### src/rtl/hazard_unit_param_pkg.sv
// rtl/hazard_unit_param_pkg.sv - opcodes, FSM state encoding and instruction field helpers for the hazard unit
package hazard_unit_param_pkg;

    typedef enum logic [1:0] {
        ST_IDLE       = 2'd0,
        ST_LOAD_STALL = 2'd1,
        ST_HALT_DRAIN = 2'd2,
        ST_HALTED     = 2'd3
    } hz_state_e;

    localparam logic [3:0] OPC_LW  = 4'b1000;
    localparam logic [3:0] OPC_SW  = 4'b1001;
    localparam logic [3:0] OPC_LHB = 4'b1010;
    localparam logic [3:0] OPC_LLB = 4'b1011;
    localparam logic [3:0] OPC_B   = 4'b1100;
    localparam logic [3:0] OPC_JAL = 4'b1101;
    localparam logic [3:0] OPC_JR  = 4'b1110;
    localparam logic [3:0] OPC_HLT = 4'b1111;

    // Instructions are zero-extended to 64 bits so one helper serves every INSTR_W.
    function automatic logic [63:0] field_bits(input logic [63:0] instr, input int lsb, input int width);
        logic [63:0] mask;
        mask = (64'd1 << width) - 64'd1;
        return (instr >> lsb) & mask;
    endfunction

    function automatic logic [63:0] opc_field(input logic [63:0] instr, input int instr_w, input int opc_w);
        return field_bits(instr, instr_w - opc_w, opc_w);
    endfunction

    function automatic logic [63:0] fld_a(input logic [63:0] instr, input int instr_w, input int opc_w,
                                          input int reg_w);
        return field_bits(instr, instr_w - opc_w - reg_w, reg_w);
    endfunction

    function automatic logic [63:0] fld_b(input logic [63:0] instr, input int instr_w, input int opc_w,
                                          input int reg_w);
        return field_bits(instr, instr_w - opc_w - 2 * reg_w, reg_w);
    endfunction

    function automatic logic [63:0] fld_c(input logic [63:0] instr, input int instr_w, input int opc_w,
                                          input int reg_w);
        return field_bits(instr, instr_w - opc_w - 3 * reg_w, reg_w);
    endfunction

endpackage

### src/rtl/hazard_unit_param_src_decode.sv
// rtl/hazard_unit_param_src_decode.sv - source register selection and per-source valid decode
module hazard_src_decode
    import hazard_unit_param_pkg::*;
#(
    parameter int INSTR_W = 16,
    parameter int OPC_W   = 4,
    parameter int REG_W   = 4
) (
    input  logic [INSTR_W-1:0] instr_i,
    input  logic               valid_i,
    output logic [REG_W-1:0]   src1_o,
    output logic [REG_W-1:0]   src2_o,
    output logic               src1_valid_o,
    output logic               src2_valid_o
);

    logic [63:0]      instr_ext;
    logic [OPC_W-1:0] opc;
    logic [REG_W-1:0] f_a;
    logic [REG_W-1:0] f_b;
    logic [REG_W-1:0] f_c;
    logic             is_lw;
    logic             is_sw;
    logic             is_lhb_llb;
    logic             no_src1;

    assign instr_ext = 64'(instr_i);
    assign opc       = OPC_W'(opc_field(instr_ext, INSTR_W, OPC_W));
    assign f_a       = REG_W'(fld_a(instr_ext, INSTR_W, OPC_W, REG_W));
    assign f_b       = REG_W'(fld_b(instr_ext, INSTR_W, OPC_W, REG_W));
    assign f_c       = REG_W'(fld_c(instr_ext, INSTR_W, OPC_W, REG_W));

    assign is_lw      = (opc == OPC_W'(OPC_LW));
    assign is_sw      = (opc == OPC_W'(OPC_SW));
    assign is_lhb_llb = (opc == OPC_W'(OPC_LHB)) || (opc == OPC_W'(OPC_LLB));
    assign no_src1    = (opc == OPC_W'(OPC_B)) || (opc == OPC_W'(OPC_JAL)) || (opc == OPC_W'(OPC_HLT));

    // SW and LHB/LLB read their field A as a source (store data / half being kept).
    assign src1_o       = (is_sw || is_lhb_llb) ? f_a : f_b;
    assign src2_o       = (is_sw || is_lw) ? f_b : f_c;
    assign src1_valid_o = valid_i && !no_src1;
    assign src2_valid_o = valid_i && (!opc[OPC_W-1] || is_sw);

endmodule

### src/rtl/hazard_unit_param.sv
// rtl/hazard_unit_param.sv - load-use stall and halt drain/latch control between IF/ID and ID/EX
module hazard_unit_param
    import hazard_unit_param_pkg::*;
#(
    parameter int INSTR_W       = 16,
    parameter int OPC_W         = 4,
    parameter int REG_W         = 4,
    parameter int LOAD_LAT      = 1,
    parameter int HLT_DRAIN     = 3,
    parameter int ZERO_REG_EXCL = 1
) (
    input  logic               clk,
    input  logic               rst,
    input  logic               flush,
    input  logic [INSTR_W-1:0] if_id_instr,
    input  logic               if_id_valid,
    input  logic [INSTR_W-1:0] id_ex_instr,
    input  logic               id_ex_valid,
    input  logic               id_ex_mem_to_reg,
    output logic               stall,
    output logic               bubble,
    output logic               hlt_out,
    output logic [1:0]         state_dbg
);

    localparam int CNT_MAX = (LOAD_LAT > HLT_DRAIN) ? LOAD_LAT : HLT_DRAIN;
    localparam int CNT_W   = $clog2(CNT_MAX + 1);
    localparam logic [CNT_W-1:0] CNT_ONE = CNT_W'(1);

    logic [REG_W-1:0] src1;
    logic [REG_W-1:0] src2;
    logic             src1_valid;
    logic             src2_valid;
    logic [REG_W-1:0] ex_dst;
    logic [OPC_W-1:0] id_opc;
    logic             match1;
    logic             match2;
    logic             load_use;
    logic             hlt_in_id;

    hz_state_e        state_q, state_d;
    logic [CNT_W-1:0] cnt_q, cnt_d;
    logic             ready_q;

    hazard_src_decode #(
        .INSTR_W (INSTR_W),
        .OPC_W   (OPC_W),
        .REG_W   (REG_W)
    ) u_src_decode (
        .instr_i      (if_id_instr),
        .valid_i      (if_id_valid),
        .src1_o       (src1),
        .src2_o       (src2),
        .src1_valid_o (src1_valid),
        .src2_valid_o (src2_valid)
    );

    assign ex_dst    = REG_W'(fld_a(64'(id_ex_instr), INSTR_W, OPC_W, REG_W));
    assign id_opc    = OPC_W'(opc_field(64'(if_id_instr), INSTR_W, OPC_W));
    assign hlt_in_id = if_id_valid && (id_opc == OPC_W'(OPC_HLT));

    assign match1   = src1_valid && (src1 == ex_dst) && ((ZERO_REG_EXCL == 0) || (src1 != '0));
    assign match2   = src2_valid && (src2 == ex_dst) && ((ZERO_REG_EXCL == 0) || (src2 != '0));
    assign load_use = id_ex_valid && id_ex_mem_to_reg && (match1 || match2);

    // ready_q keeps the unit quiet for the first cycle after reset release.
    always_ff @(posedge clk or negedge rst) begin
        if (!rst) begin
            state_q <= ST_IDLE;
            cnt_q   <= '0;
            ready_q <= 1'b0;
        end else begin
            state_q <= state_d;
            cnt_q   <= cnt_d;
            ready_q <= 1'b1;
        end
    end

    always_comb begin
        state_d = state_q;
        cnt_d   = cnt_q;
        stall   = 1'b0;
        bubble  = 1'b0;
        case (state_q)
            ST_IDLE: begin
                if (ready_q && !flush) begin
                    if (load_use) begin
                        stall  = 1'b1;
                        bubble = 1'b1;
                        if (LOAD_LAT > 1) begin
                            state_d = ST_LOAD_STALL;
                            cnt_d   = CNT_W'(LOAD_LAT - 1);
                        end
                    end else if (hlt_in_id) begin
                        state_d = ST_HALT_DRAIN;
                        cnt_d   = CNT_W'(HLT_DRAIN);
                    end
                end
            end
            ST_LOAD_STALL: begin
                if (flush) begin
                    state_d = ST_IDLE;
                    cnt_d   = '0;
                end else begin
                    stall  = 1'b1;
                    bubble = 1'b1;
                    cnt_d  = cnt_q - CNT_ONE;
                    if (cnt_q == CNT_ONE) state_d = ST_IDLE;
                end
            end
            ST_HALT_DRAIN: begin
                if (flush) begin
                    state_d = ST_IDLE;
                    cnt_d   = '0;
                end else begin
                    cnt_d = cnt_q - CNT_ONE;
                    if (cnt_q == CNT_ONE) state_d = ST_HALTED;
                end
            end
            ST_HALTED: begin
                stall = 1'b1;
            end
            default: begin
                state_d = ST_IDLE;
                cnt_d   = '0;
            end
        endcase
    end

    assign hlt_out   = (state_q == ST_HALTED);
    assign state_dbg = state_q;

endmodule

### config.mk
export PLATFORM = asap7
export DESIGN_NAME = hazard_unit_param
export DESIGN_NICKNAME = d
export VERILOG_FILES = /design/src/rtl/hazard_unit_param_pkg.sv /design/src/rtl/hazard_unit_param_src_decode.sv /design/src/rtl/hazard_unit_param.sv
export SDC_FILE = /design/constraint.sdc
export NUM_CORES = 1
export LEC_CHECK = 0
export BUFFER_PORTS_ARGS = -buffer_cell BUFx4_ASAP7_75t_R
export CORE_ASPECT_RATIO = 0.9
export CORE_UTILIZATION = 25
export CORNER = WC
export DETAILED_ROUTE_END_ITERATION = 7
export PLACE_DENSITY_LB_ADDON = 0.15
export SYNTH_ARGS = -nofsm -noshare
export SYNTH_HDL_FRONTEND = slang
export SYNTH_SLANG_ARGS = --single-unit
export TNS_END_PERCENT = 100
### constraint.sdc
# times in ps, capacitances in fF
create_clock -name clk -period 340 [get_ports clk]
set_clock_uncertainty 10 [all_clocks]
set_input_delay 17 -clock clk [delete_from_list [all_inputs] [get_ports clk]]
set_output_delay 17 -clock clk [all_outputs]
set_load 3 [all_outputs]
==> qor.yml, run 1 <==
status:
  outcome: "finished, violations left"
  violations: "negative setup slack"
synthesis:
  yosys.cell_count.top_type: "AO21x1"
  synthDominantCellAreaShare_pct: 16.2
  ys_top_cells_by_area: "DFFASRHQNx1 (16%), AO21x1 (9.7%), AND4x1 (7.0%), AND3x1 (6.7%), XNOR2x2 (5.5%)"
  avgSynthCellArea_um2: 0.111
  synthTopCellsByCount: "AO21x1 (13), INVx1 (11), AND3x1 (9)"
  yosysSeqAreaShare_pct: 16.2
  synth_cells: 105
  ys_warn_count: 1
  synth_top_area_cell: "DFFASRHQNx1"
  syn-cell-area_um2: 11.7
  synthFlopType: "DFFASRHQNx1"
  async_reset_ff_share_pct: 100
  ys_ff_latch: 5
  ys_types: 29
die:
  core_area_um2: 44.3
  initial_core_util_pct: 26.4
  die_w_um: 9.20
  ios: 43
  rows: 23
  die_h_um: 8.48
  dieArea_um2: 78.1
pwr:
  ir_drop_mv: 1.43
  cellLeakagePower_uw: 0.251
  fin_total_pwr_uw: 64.7
  p_per_area_nw_per_um2: 3290
drt:
  detail-route-antenna-nets: 0
  via_per_inst: 5.64
  wl_per_cell_um: 1.40
  via_count: 1246
  drc: 0
  drt_iter0_drc: 28
  dr.pass1.iters: 3
  wirelength_um: 310
critical_path:
  crit_buf_inv: 3
  path_cells: "BUFx12f > OR2x2 > BUFx3 > OA211x2 > OR4x1 > AOI211x1 > AO32x1 > AO32x1 > BUFx6f"
  path_class: "input pin to primary output"
  startpoint: "if_id_instr[13]"
  crit_family: "compound AO/OA/AOI/OAI gates"
  slowest_stage: "OR4x1"
  ff2ff_path_depth: 6
  endpoint_kind: "primary output"
  r2r_slack_ps: -1
  slowest_delay_ps: 65
  cp.required_ps: 313
  crit_arrival_ps: 357
  crit_top_cell: "AO32x1"
  r2r-start: "state_dbg[1]"
  crit_end: "bubble"
  crit_fanout: 5
  rr_endpoint: "cnt_q[1]"
  critPathLaunchType: "input pin"
  critical_path_depth: 9
placed_design:
  dp_hpwl_um: 264
  placed_cell_area_um2: 18.1
  numPortBuffers: 30
  gp_congestion: 0.558
clock_network:
  cts_sinks: 5
  cts_root_buf: "BUFx2"
  clk_path_buf_depth: 2
  clock_latency_ps: 52
  cts_inserted_buffers: 3
  cts.htree.levels: 1
  cts_tree: "built"
  path_clk_slew_ps: 18
sta:
  timing.fmax_ghz: 2.60
  tightest_slew_ps: 97.8
  rsz0062_at_grt: "yes"
  slew_violations: 0
  relSlewSlack_pct: 69.4
  finalHoldViolCount: 0
  fin_crit_sh_pct: 113
  setup_violations: 3
  worst_slack_ps: -44.3
  period_minus_slack_ps: 384
finish:
  fin_nets: 214
  diodes: 0
  drive_gt1_share_pct: 54.3
  area_growth_pct: 68.5
  finalInstanceArea_um2: 19.7
global_route:
  grt_pass1_vias: 1175
  overflow: 0
  grt_pass1_wl_um: 499
  track_usage_pct: 4.86
  grt_max_degree: 14
flow_run:
  drv_cap: 0
min_path:
  hp-class: "input pin to async pin"
[placed cells by master, fill, tap and decap left out, types with 3 or more instances in the layout]
master | synthesis | layout
OAI21x1 | 3 | 3
AO221x1 | 3 | 3
AO21x1 | 13 | 13
AO32x1 | 3 | 3
BUFx6f | 1 | 6
XNOR2x2 | 4 | 4
OR4x1 | 5 | 5
OR2x2 | 5 | 4
BUFx4 | 0 | 24
OA211x2 | 3 | 3
TIEHIx1 | 1 | 6
NAND2x1 | 5 | 5
DFFASRHQNx1 | 5 | 5
NOR2x1 | 4 | 3
INVx1 | 11 | 11
OA21x2 | 6 | 6
BUFx2 | 3 | 34
AND4x1 | 8 | 8
AND3x1 | 9 | 9
BUFx3 | 1 | 4
[routing by layer]
metal | vias to the layer above | wire length, um | global-route usage [%] | share of wire (%)
M4 | 18 | 16 | 1.54 | 5.2
M7 | - | 0 | 0 | 0
M1 | 526 | - | - | -
M3 | 55 | 129 | 8.66 | 42
M6 | 0 | 0 | 0 | 0
M2 | 647 | 145 | 11.8 | 47
M5 | 0 | 17 | 1.66 | 5.5
[power by group]
group | internal [uW] | switching [uW]
Combinational | 21.3 | 13.7
Clock | 9.15 | 5.28
Sequential | 12.7 | 2.35
[final cells by class]
type,instances,area [um2]
Fill cell,243,24.6
Multi-Input combinational cell,82,8.94
Timing Repair Buffer,66,6.39
Sequential cell,5,1.90
Tap cell,46,1.34
Inverter,12,0.569
Clock buffer,4,0.292
Tie cell,6,0.262
[metrics by stage]
| stage | utilization, % | worst slack [ps] | setup TNS, ps | hold slack (ps) | cells |
|---|---|---|---|---|---|
| after detailed placement | 40.9 | -88.1 | -206 | 9.71 | 209 |
| after CTS | 44.3 | -44.0 | -76.9 | 2.18 | 220 |
| after floorplan | - | -34.8 | -66.0 | -21.2 | 110 |
| after global routing | 44.5 | -51.9 | -102 | 1.58 | 221 |
| final | 44.5 | -44.3 | -81.0 | 2.43 | 221 |
| after global placement | 40.9 | -86.8 | -200 | 9.49 | 209 |
[sequential cells by signal, summed over array words and instances, names as in the netlist]
register / cells
ready_q: 1
state_dbg: 2
cnt_q: 2
[kinds of logic (layout without fill, tap and decap cells)]
kind of cell           after synthesis  in the layout  synth area share [%]
AO/OA/AOI/OAI                       36             36                  34.8
XOR/XNOR                             5              5                  6.87
buffers and inverters               17             82                  8.61
flip-flops                           5              5                  16.2
other                                1              6                 0.375
AND/OR/NAND/NOR                     41             41                  33.1
[worst reg2reg max path, stage delays in order (launching register included)]
cell         delay [ps]
DFFASRHQNx1          90
AND2x4               38
AND4x1               46
AO21x1               27
AND3x1               35
AO21x1               24
AO221x1              40
[worst min-delay path by stage]
| stage | start | endpoint | slack, ps | cells after the start |
|---|---|---|---|---|
| after detailed placement | rst | cnt_q[1] | 10 | 1 |
| final | rst | cnt_q[1] | 2 | 3 |
| after global routing | rst | cnt_q[1] | 2 | 3 |
| after global placement | rst | cnt_q[1] | 9 | 1 |
| after floorplan | rst | cnt_q[0] | -21 | 0 |
| after CTS | flush | state_dbg[0] | 2 | 3 |
[what timing repair did]
| item | 4_1_cts | 5_1_grt |
|---|---|---|
| setup buffers | 5 | 1 |
| gates resized for setup | 19 | 0 |
| hold buffers | 2 | 0 |
| endpoints found under the setup margin | 3 | 4 |
| hold endpoints to repair | 5 | 0 |
| pin swaps | 16 | 9 |
Note: power is estimated with default switching activity, not from simulation.
==> inputs of run 2 (changes only) <==
--- a/config.mk
+++ b/config.mk
@@ -10,6 +10,7 @@
 export CORE_UTILIZATION = 25
 export CORNER = WC
 export DETAILED_ROUTE_END_ITERATION = 7
+export GPL_TIMING_DRIVEN = 0
 export PLACE_DENSITY_LB_ADDON = 0.15
 export SYNTH_ARGS = -nofsm -noshare
 export SYNTH_HDL_FRONTEND = slang
==> run 2 against run 1 <==
  * Combinational power decreased by 5%
  * Cell count decreased by 7.2%
  * Sequential cell count unchanged
  * Sequential power about the same
  * Wire length increased by 2.6%
  * Hold slack about the same
  * Die area unchanged
  * Critical path depth decreased by 1
  * Register-to-register slack got worse by 20 ps
  * Power decreased by 2.7%
  * Clock power about the same
  * Non-clock buffer count decreased by 16
  * The run still ends with negative setup slack unresolved
==> qor.yml, run 2 (same netlist as run 1, synthesis figures left out) <==
critical_path:
  r2r_slack_ps: -22  # -20 ps
  crit_fanout: 8  # +3
  endpoint_kind: "primary output"
  rr_endpoint: "cnt_q[1]"
  critPathLaunchType: "input pin"
  crit_end: "bubble"
  startpoint: "if_id_instr[15]"
  path_class: "input pin to primary output"
  crit_arrival_ps: 361  # +4 ps
  r2r-start: "state_dbg[1]"
  ff2ff_path_depth: 7  # +1
  cp.required_ps: 313  # about the same
drt:
  wl_m3_um: 136  # +5.4%
  via_per_inst: 5.99  # +6.2%
  drc: 0  # unchanged
  wl_per_cell_um: 1.55  # +11%
  wl_m4_um: 29  # +81%
  via_count: 1228  # -1.4%
  m2_length_um: 135  # -6.9%
  dr.pass1.iters: 4  # +1
  wirelength_um: 318  # +2.6%
  detail-route-antenna-nets: 0  # unchanged
  drt_iter0_drc: 24  # -14%
placed_design:
  dp_hpwl_um: 247  # -6.3%
  gp_congestion: 0.502  # -10%
  dpl.cell_count: 185  # -11%
  numPortBuffers: 29  # -3.3%
sta:
  setup_violations: 4  # +1
  fin_crit_sh_pct: 114  # +1.2 points
  timing.fmax_ghz: 2.57  # -1.1%
  slew_violations: 0  # unchanged
  relSlewSlack_pct: 70.0  # +0.52 points
  worst_slack_ps: -48.4  # -4.11 ps
  tightest_slew_ps: 96.1  # -1.67 ps
  finalHoldViolCount: 0  # unchanged
  period_minus_slack_ps: 388  # +4.11 ps
  rsz0062_at_grt: "yes"
  whs_ps: 2.40  # -0.0310 ps
finish:
  diodes: 0  # unchanged
  fin_nets: 198  # -7.5%
  area_growth_pct: 60.9
  drive_gt1_share_pct: 50.9  # -3.3 points
  layout_common_cells: "BUFx4 (24), BUFx2 (18), AO21x1 (13), INVx1 (10), AND3x1 (9)"
  fillCellCount: 249  # +2.5%
  finalNonFillerCells: 205  # -7.2%
  final_common_cell: "BUFx4"
pwr:
  cellLeakagePower_uw: 0.244  # -2.9%
  power.internal_uw: 41.6  # -3.5%
  power.share.sequential_pct: 23.7  # +0.5 points
  p_sw_share_pct: 33.6  # +0.54 points
  ir_drop_mv: 1.31  # -8.4%
  p_clk_share_pct: 23.2  # +0.9 points
  pwr-share-comb_pct: 53.1  # -1.3 points
  p_switching_uw: 21.1  # -1.1%
  p_per_area_nw_per_um2: 3350  # +1.9%
global_route:
  grt_max_degree: 11  # -3
  overflow: 0  # unchanged
  track_usage_pct: 5.02  # +0.16 points
  grt_pass1_wl_um: 510  # +2.2%
  grt_pass1_vias: 1194  # +1.6%
status:
  violations: "negative setup slack"
  outcome: "finished, violations left"
clock_network:
  cts_sinks: 5  # unchanged
  path_clk_slew_ps: 18  # about the same
  cts.htree.levels: 1  # unchanged
  cts_inserted_buffers: 3  # unchanged
  clock_latency_ps: 52  # about the same
  cts_tree: "built"
  cts_root_buf: "BUFx2"
  clk_path_buf_depth: 2  # unchanged
die:
  rows: 23  # unchanged
  die_h_um: 8.48  # unchanged
  initial_core_util_pct: 26.4  # unchanged
  core_area_um2: 44.3  # unchanged
  die_w_um: 9.20  # unchanged
  dieArea_um2: 78.1  # unchanged
  ios: 43  # unchanged
min_path:
  hp-class: "input pin to register"
flow_run:
  drv_cap: 0  # unchanged
==> run 2: repair_timing <==
| item | 4_1_cts | 5_1_grt |
|---|---|---|
| setup buffers | 10 | 5 |
| resized for setup | 19 | 4 |
| setup endpoints to repair | 4 | 5 |
| pin swaps | 12 | 7 |
| endpoints found under the hold margin | 5 | 0 |
| hold buffers | 2 | 0 |
==> run 2: power by group through the flow <==
stage	Combinational [uW]	Sequential, uW	Clock, uW
floorplan	19.1	14.7	0
global placement	29.3	15.1	0
detailed placement	29.4	15.1	0
CTS	32.8	14.9	14.9
global route	35.0	15.1	15.7
finish	33.4	14.9	14.6
==> run 2: metrics by stage <==
stage / TNS (ps) / setup slack (ps) / total power (uW) / utilization (%) / instance area, um2
CTS: -120 / -50.4 / 62.5 / 41.5 / 18.4
finish: -119 / -48.4 / 62.9 / 42.5 / 18.8
floorplan: -66.0 / -34.8 / 33.8 / - / 12.1
global placement: -268 / -125 / 44.4 / 37.1 / 16.4
global route: -150 / -57.5 / 65.7 / 42.5 / 18.8
detailed placement: -270 / -125 / 44.4 / 37.1 / 16.4
==> run 2: worst min-delay path by stage <==
stage,from,end,slack (ps),depth (start not counted)
after global routing,rst,state_dbg[1],3,3
after CTS,flush,state_dbg[0],1,3
final,flush,state_dbg[0],2,3
after floorplan,rst,cnt_q[0],-21,0
after detailed placement,rst,cnt_q[1],10,1
after global placement,rst,state_dbg[1],10,1
==> run 2: cell type report <==
class	count	area [um2]	area share, %
multi-input cells	82	9.04	48.1
repair buffers	46	4.84	25.8
flip-flops and latches	5	1.90	10.1
well taps	46	1.34	7.14
inverters	12	0.598	3.18
plain buffers	4	0.525	2.79
clock buffers	4	0.292	1.55
tie cells	6	0.262	1.40
==> run 2: worst max-delay path, cell delays in order <==
cell,delay [ps]
BUFx12f,20
INVx5,10
OR3x2,64
OR4x1,55
AO33x2,59
AO32x1,50
AO32x1,53
BUFx6f,31
==> run 2: metal layers <==
metal  vias up  track usage (%)  part of all wire, %
M5           0             1.72                  5.3
M1         494                -                    -
M2         631             12.2                   42
M4          18             1.60                  9.1
M7           -                0                    0
M6           0                0                    0
M3          85             8.91                   43
==> inputs of run 3 (changes only) <==
--- a/config.mk
+++ b/config.mk
@@ -5,6 +5,7 @@
 export SDC_FILE = /design/constraint.sdc
 export NUM_CORES = 1
 export LEC_CHECK = 0
+export ABC_AREA = 0
 export BUFFER_PORTS_ARGS = -buffer_cell BUFx4_ASAP7_75t_R
 export CORE_ASPECT_RATIO = 0.9
 export CORE_UTILIZATION = 25
==> constraint.sdc (replaced) <==
# times in ps, capacitances in fF
create_clock -name clk -period 430 [get_ports clk]
set_clock_uncertainty 10 [all_clocks]
set_input_delay 21.5 -clock clk [delete_from_list [all_inputs] [get_ports clk]]
set_output_delay 21.5 -clock clk [all_outputs]
set_load 3 [all_outputs]
==> run 3 against run 2 <==
  * The flow now finishes without violations
  * Wire length shrank 3.5%
  * First-iteration DRC count down 50%
  * Worst setup slack better by 60 ps
  * Clock-buffer cell count unchanged
  * Sequential cell count stayed put
  * Die area unchanged
  * Critical path type unchanged
  * Critical endpoint unchanged
  * Utilization decreased by 3.5 points
  * Critical path depth stayed put
  * Via count fell by 2.9%
  * Power shrank 24%
==> qor.yml, run 3 (same netlist as run 1, synthesis figures left out) <==
status:
  outcome: "finished clean"
sta:
  period_minus_slack_ps: 418
  rsz0062_at_grt: "no"
  slew_violations: 0  # unchanged
  setup_violations: 0  # -4
  relSlewSlack_pct: 70.1  # +0.086 points
  timing.fmax_ghz: 2.39
  finalHoldViolCount: 0  # unchanged
  fin_crit_sh_pct: 97.2
  worst_slack_ps: 11.9  # +60.3 ps
  tightest_slew_ps: 95.8  # -0.276 ps
placed_design:
  pre_cts_slack_ps: -41.4  # +83.3 ps
  numPortBuffers: 29  # unchanged
  dp_hpwl_um: 246  # -0.61%
  gp_congestion: 0.487  # -2.9%
  dpl.cell_count: 185  # unchanged
finish:
  layout_common_cells: "BUFx4 (26), AO21x1 (13), BUFx2 (12), INVx1 (11), AND3x1 (9)"
  drive_gt1_share_pct: 46.7  # -4.3 points
  fillCellCount: 254  # +2.0%
  fin_nets: 189  # -4.5%
  utilization_pct: 38.9  # -3.5 points
  finalNonFillerCells: 196  # -4.4%
  diodes: 0  # unchanged
  area_growth_pct: 47.6
  final_common_cell: "BUFx4"
clock_network:
  cts.htree.levels: 1  # unchanged
  cts_root_buf: "BUFx2"
  cts_tree: "built"
  cts_sinks: 5  # unchanged
  clk_path_buf_depth: 2  # unchanged
  clock_latency_ps: 51  # about the same
  path_clk_slew_ps: 18  # about the same
  cts_inserted_buffers: 3  # unchanged
critical_path:
  crit_fanout: 5  # -3
  ff2ff_path_depth: 7  # unchanged
  crit_arrival_ps: 387  # +25 ps
  r2r-start: "state_dbg[0]"
  critPathLaunchType: "input pin"
  cp.required_ps: 399  # +86 ps
  endpoint_kind: "primary output"
  path_class: "input pin to primary output"
  r2r_slack_ps: 28  # +50 ps
  rr_endpoint: "cnt_q[1]"
pwr:
  p_per_area_nw_per_um2: 2780  # -17%
  fin_total_pwr_uw: 48.0  # -24%
  cellLeakagePower_uw: 0.200  # -18%
  ir_drop_mv: 1.06  # -19%
drt:
  detail-route-antenna-nets: 0  # unchanged
  drc: 0  # unchanged
  wirelength_um: 307  # -3.5%
  drt_iter0_drc: 12  # -50%
  dr.pass1.iters: 3  # -1
  via_per_inst: 6.09  # +1.6%
  wl_per_cell_um: 1.57  # +0.97%
  via_count: 1193  # -2.9%
die:
  die_h_um: 8.48  # unchanged
  ios: 43  # unchanged
  rows: 23  # unchanged
  dieArea_um2: 78.1  # unchanged
  core_area_um2: 44.3  # unchanged
  initial_core_util_pct: 26.4  # unchanged
  die_w_um: 9.20  # unchanged
flow_run:
  drv_cap: 0  # unchanged
min_path:
  hold_depth: 3  # unchanged
  min-delay-start: "flush"
  hp-class: "input pin to register"
  hold_path_end: "state_dbg[0]"
global_route:
  grt_max_degree: 11  # unchanged
  track_usage_pct: 4.86  # -0.16 points
  overflow: 0  # unchanged
  grt_pass1_vias: 1147  # -3.9%
  grt_pass1_wl_um: 495  # -2.9%
run 3: changes by cell type in the layout (fill, tap and decap cells not counted), moves of 2 or more:
cell     change
BUFx12f      -4
BUFx4f       +2
BUFx2        -6
BUFx4        +2
BUFx3        -2
run 3: layout make-up:
class	instances	area, um2	share of cell area, %
repair buffers	37	3.62	21.0
plain buffers	4	0.379	2.20
well taps	46	1.34	7.78
inverters	12	0.569	3.30
multi-input cells	82	8.88	51.5
tie cells	6	0.262	1.52
clock buffers	4	0.292	1.69
flip-flops and latches	5	1.90	11.0
run 3: what timing repair did:
item / CTS / global route
gates resized for setup: 6 / 1
endpoints found under the setup margin: 2 / 1
pin swaps: 8 / 0
endpoints found under the hold margin: 5 / 0
hold buffers: 2 / 0
cloned: 0 / 0
setup buffers: 6 / 0
run 3: how the worst max path moves through the flow:
| stage | startpoint | to | slack, ps | cells after the start |
|---|---|---|---|---|
| 6_report | if_id_instr[12] | bubble | 12 | 8 |
| 5_1_grt | state_dbg[0] | bubble | 1 | 6 |
| 4_1_cts | state_dbg[1] | bubble | 11 | 6 |
| 3_5_place_dp | if_id_instr[15] | bubble | -41 | 9 |
| 3_3_place_gp | if_id_instr[15] | bubble | -43 | 9 |
| 2_1_floorplan | if_id_instr[14] | bubble | 38 | 8 |
run 3: power by group:
part	leakage (uW)	internal [uW]	switching, uW
clock network	0.00377	7.24	4.25
logic	0.185	14.0	10.5
registers	0.0115	10.0	1.79
run 3: critical path, cell delays in order:
cell	delay (ps)
BUFx4	35
NOR2x2	17
OR3x2	62
OR4x1	54
AO33x2	62
AO32x1	48
AO32x1	52
BUFx4f	33
run 3: through the flow:
step | hold slack (ps) | setup TNS (ps) | cell area (um2)
after detailed placement | 14.6 | -42.7 | 16.2
final | 7.44 | 0 | 17.2
after floorplan | -16.7 | 0 | 11.9
after global placement | 14.4 | -47.2 | 16.2
after CTS | 6.38 | 0 | 17.2
after global routing | 6.50 | 0 | 17.2
run 3: metal layers:
metal  global-route usage [%]  vias up  wire length, um
M1                          -      476                -
M2                       11.5      618              127
M3                       8.75       78              130
M4                       1.60       21               27
M5                       1.89        0               21
M6                          0        0                0
M7                          0        -                0
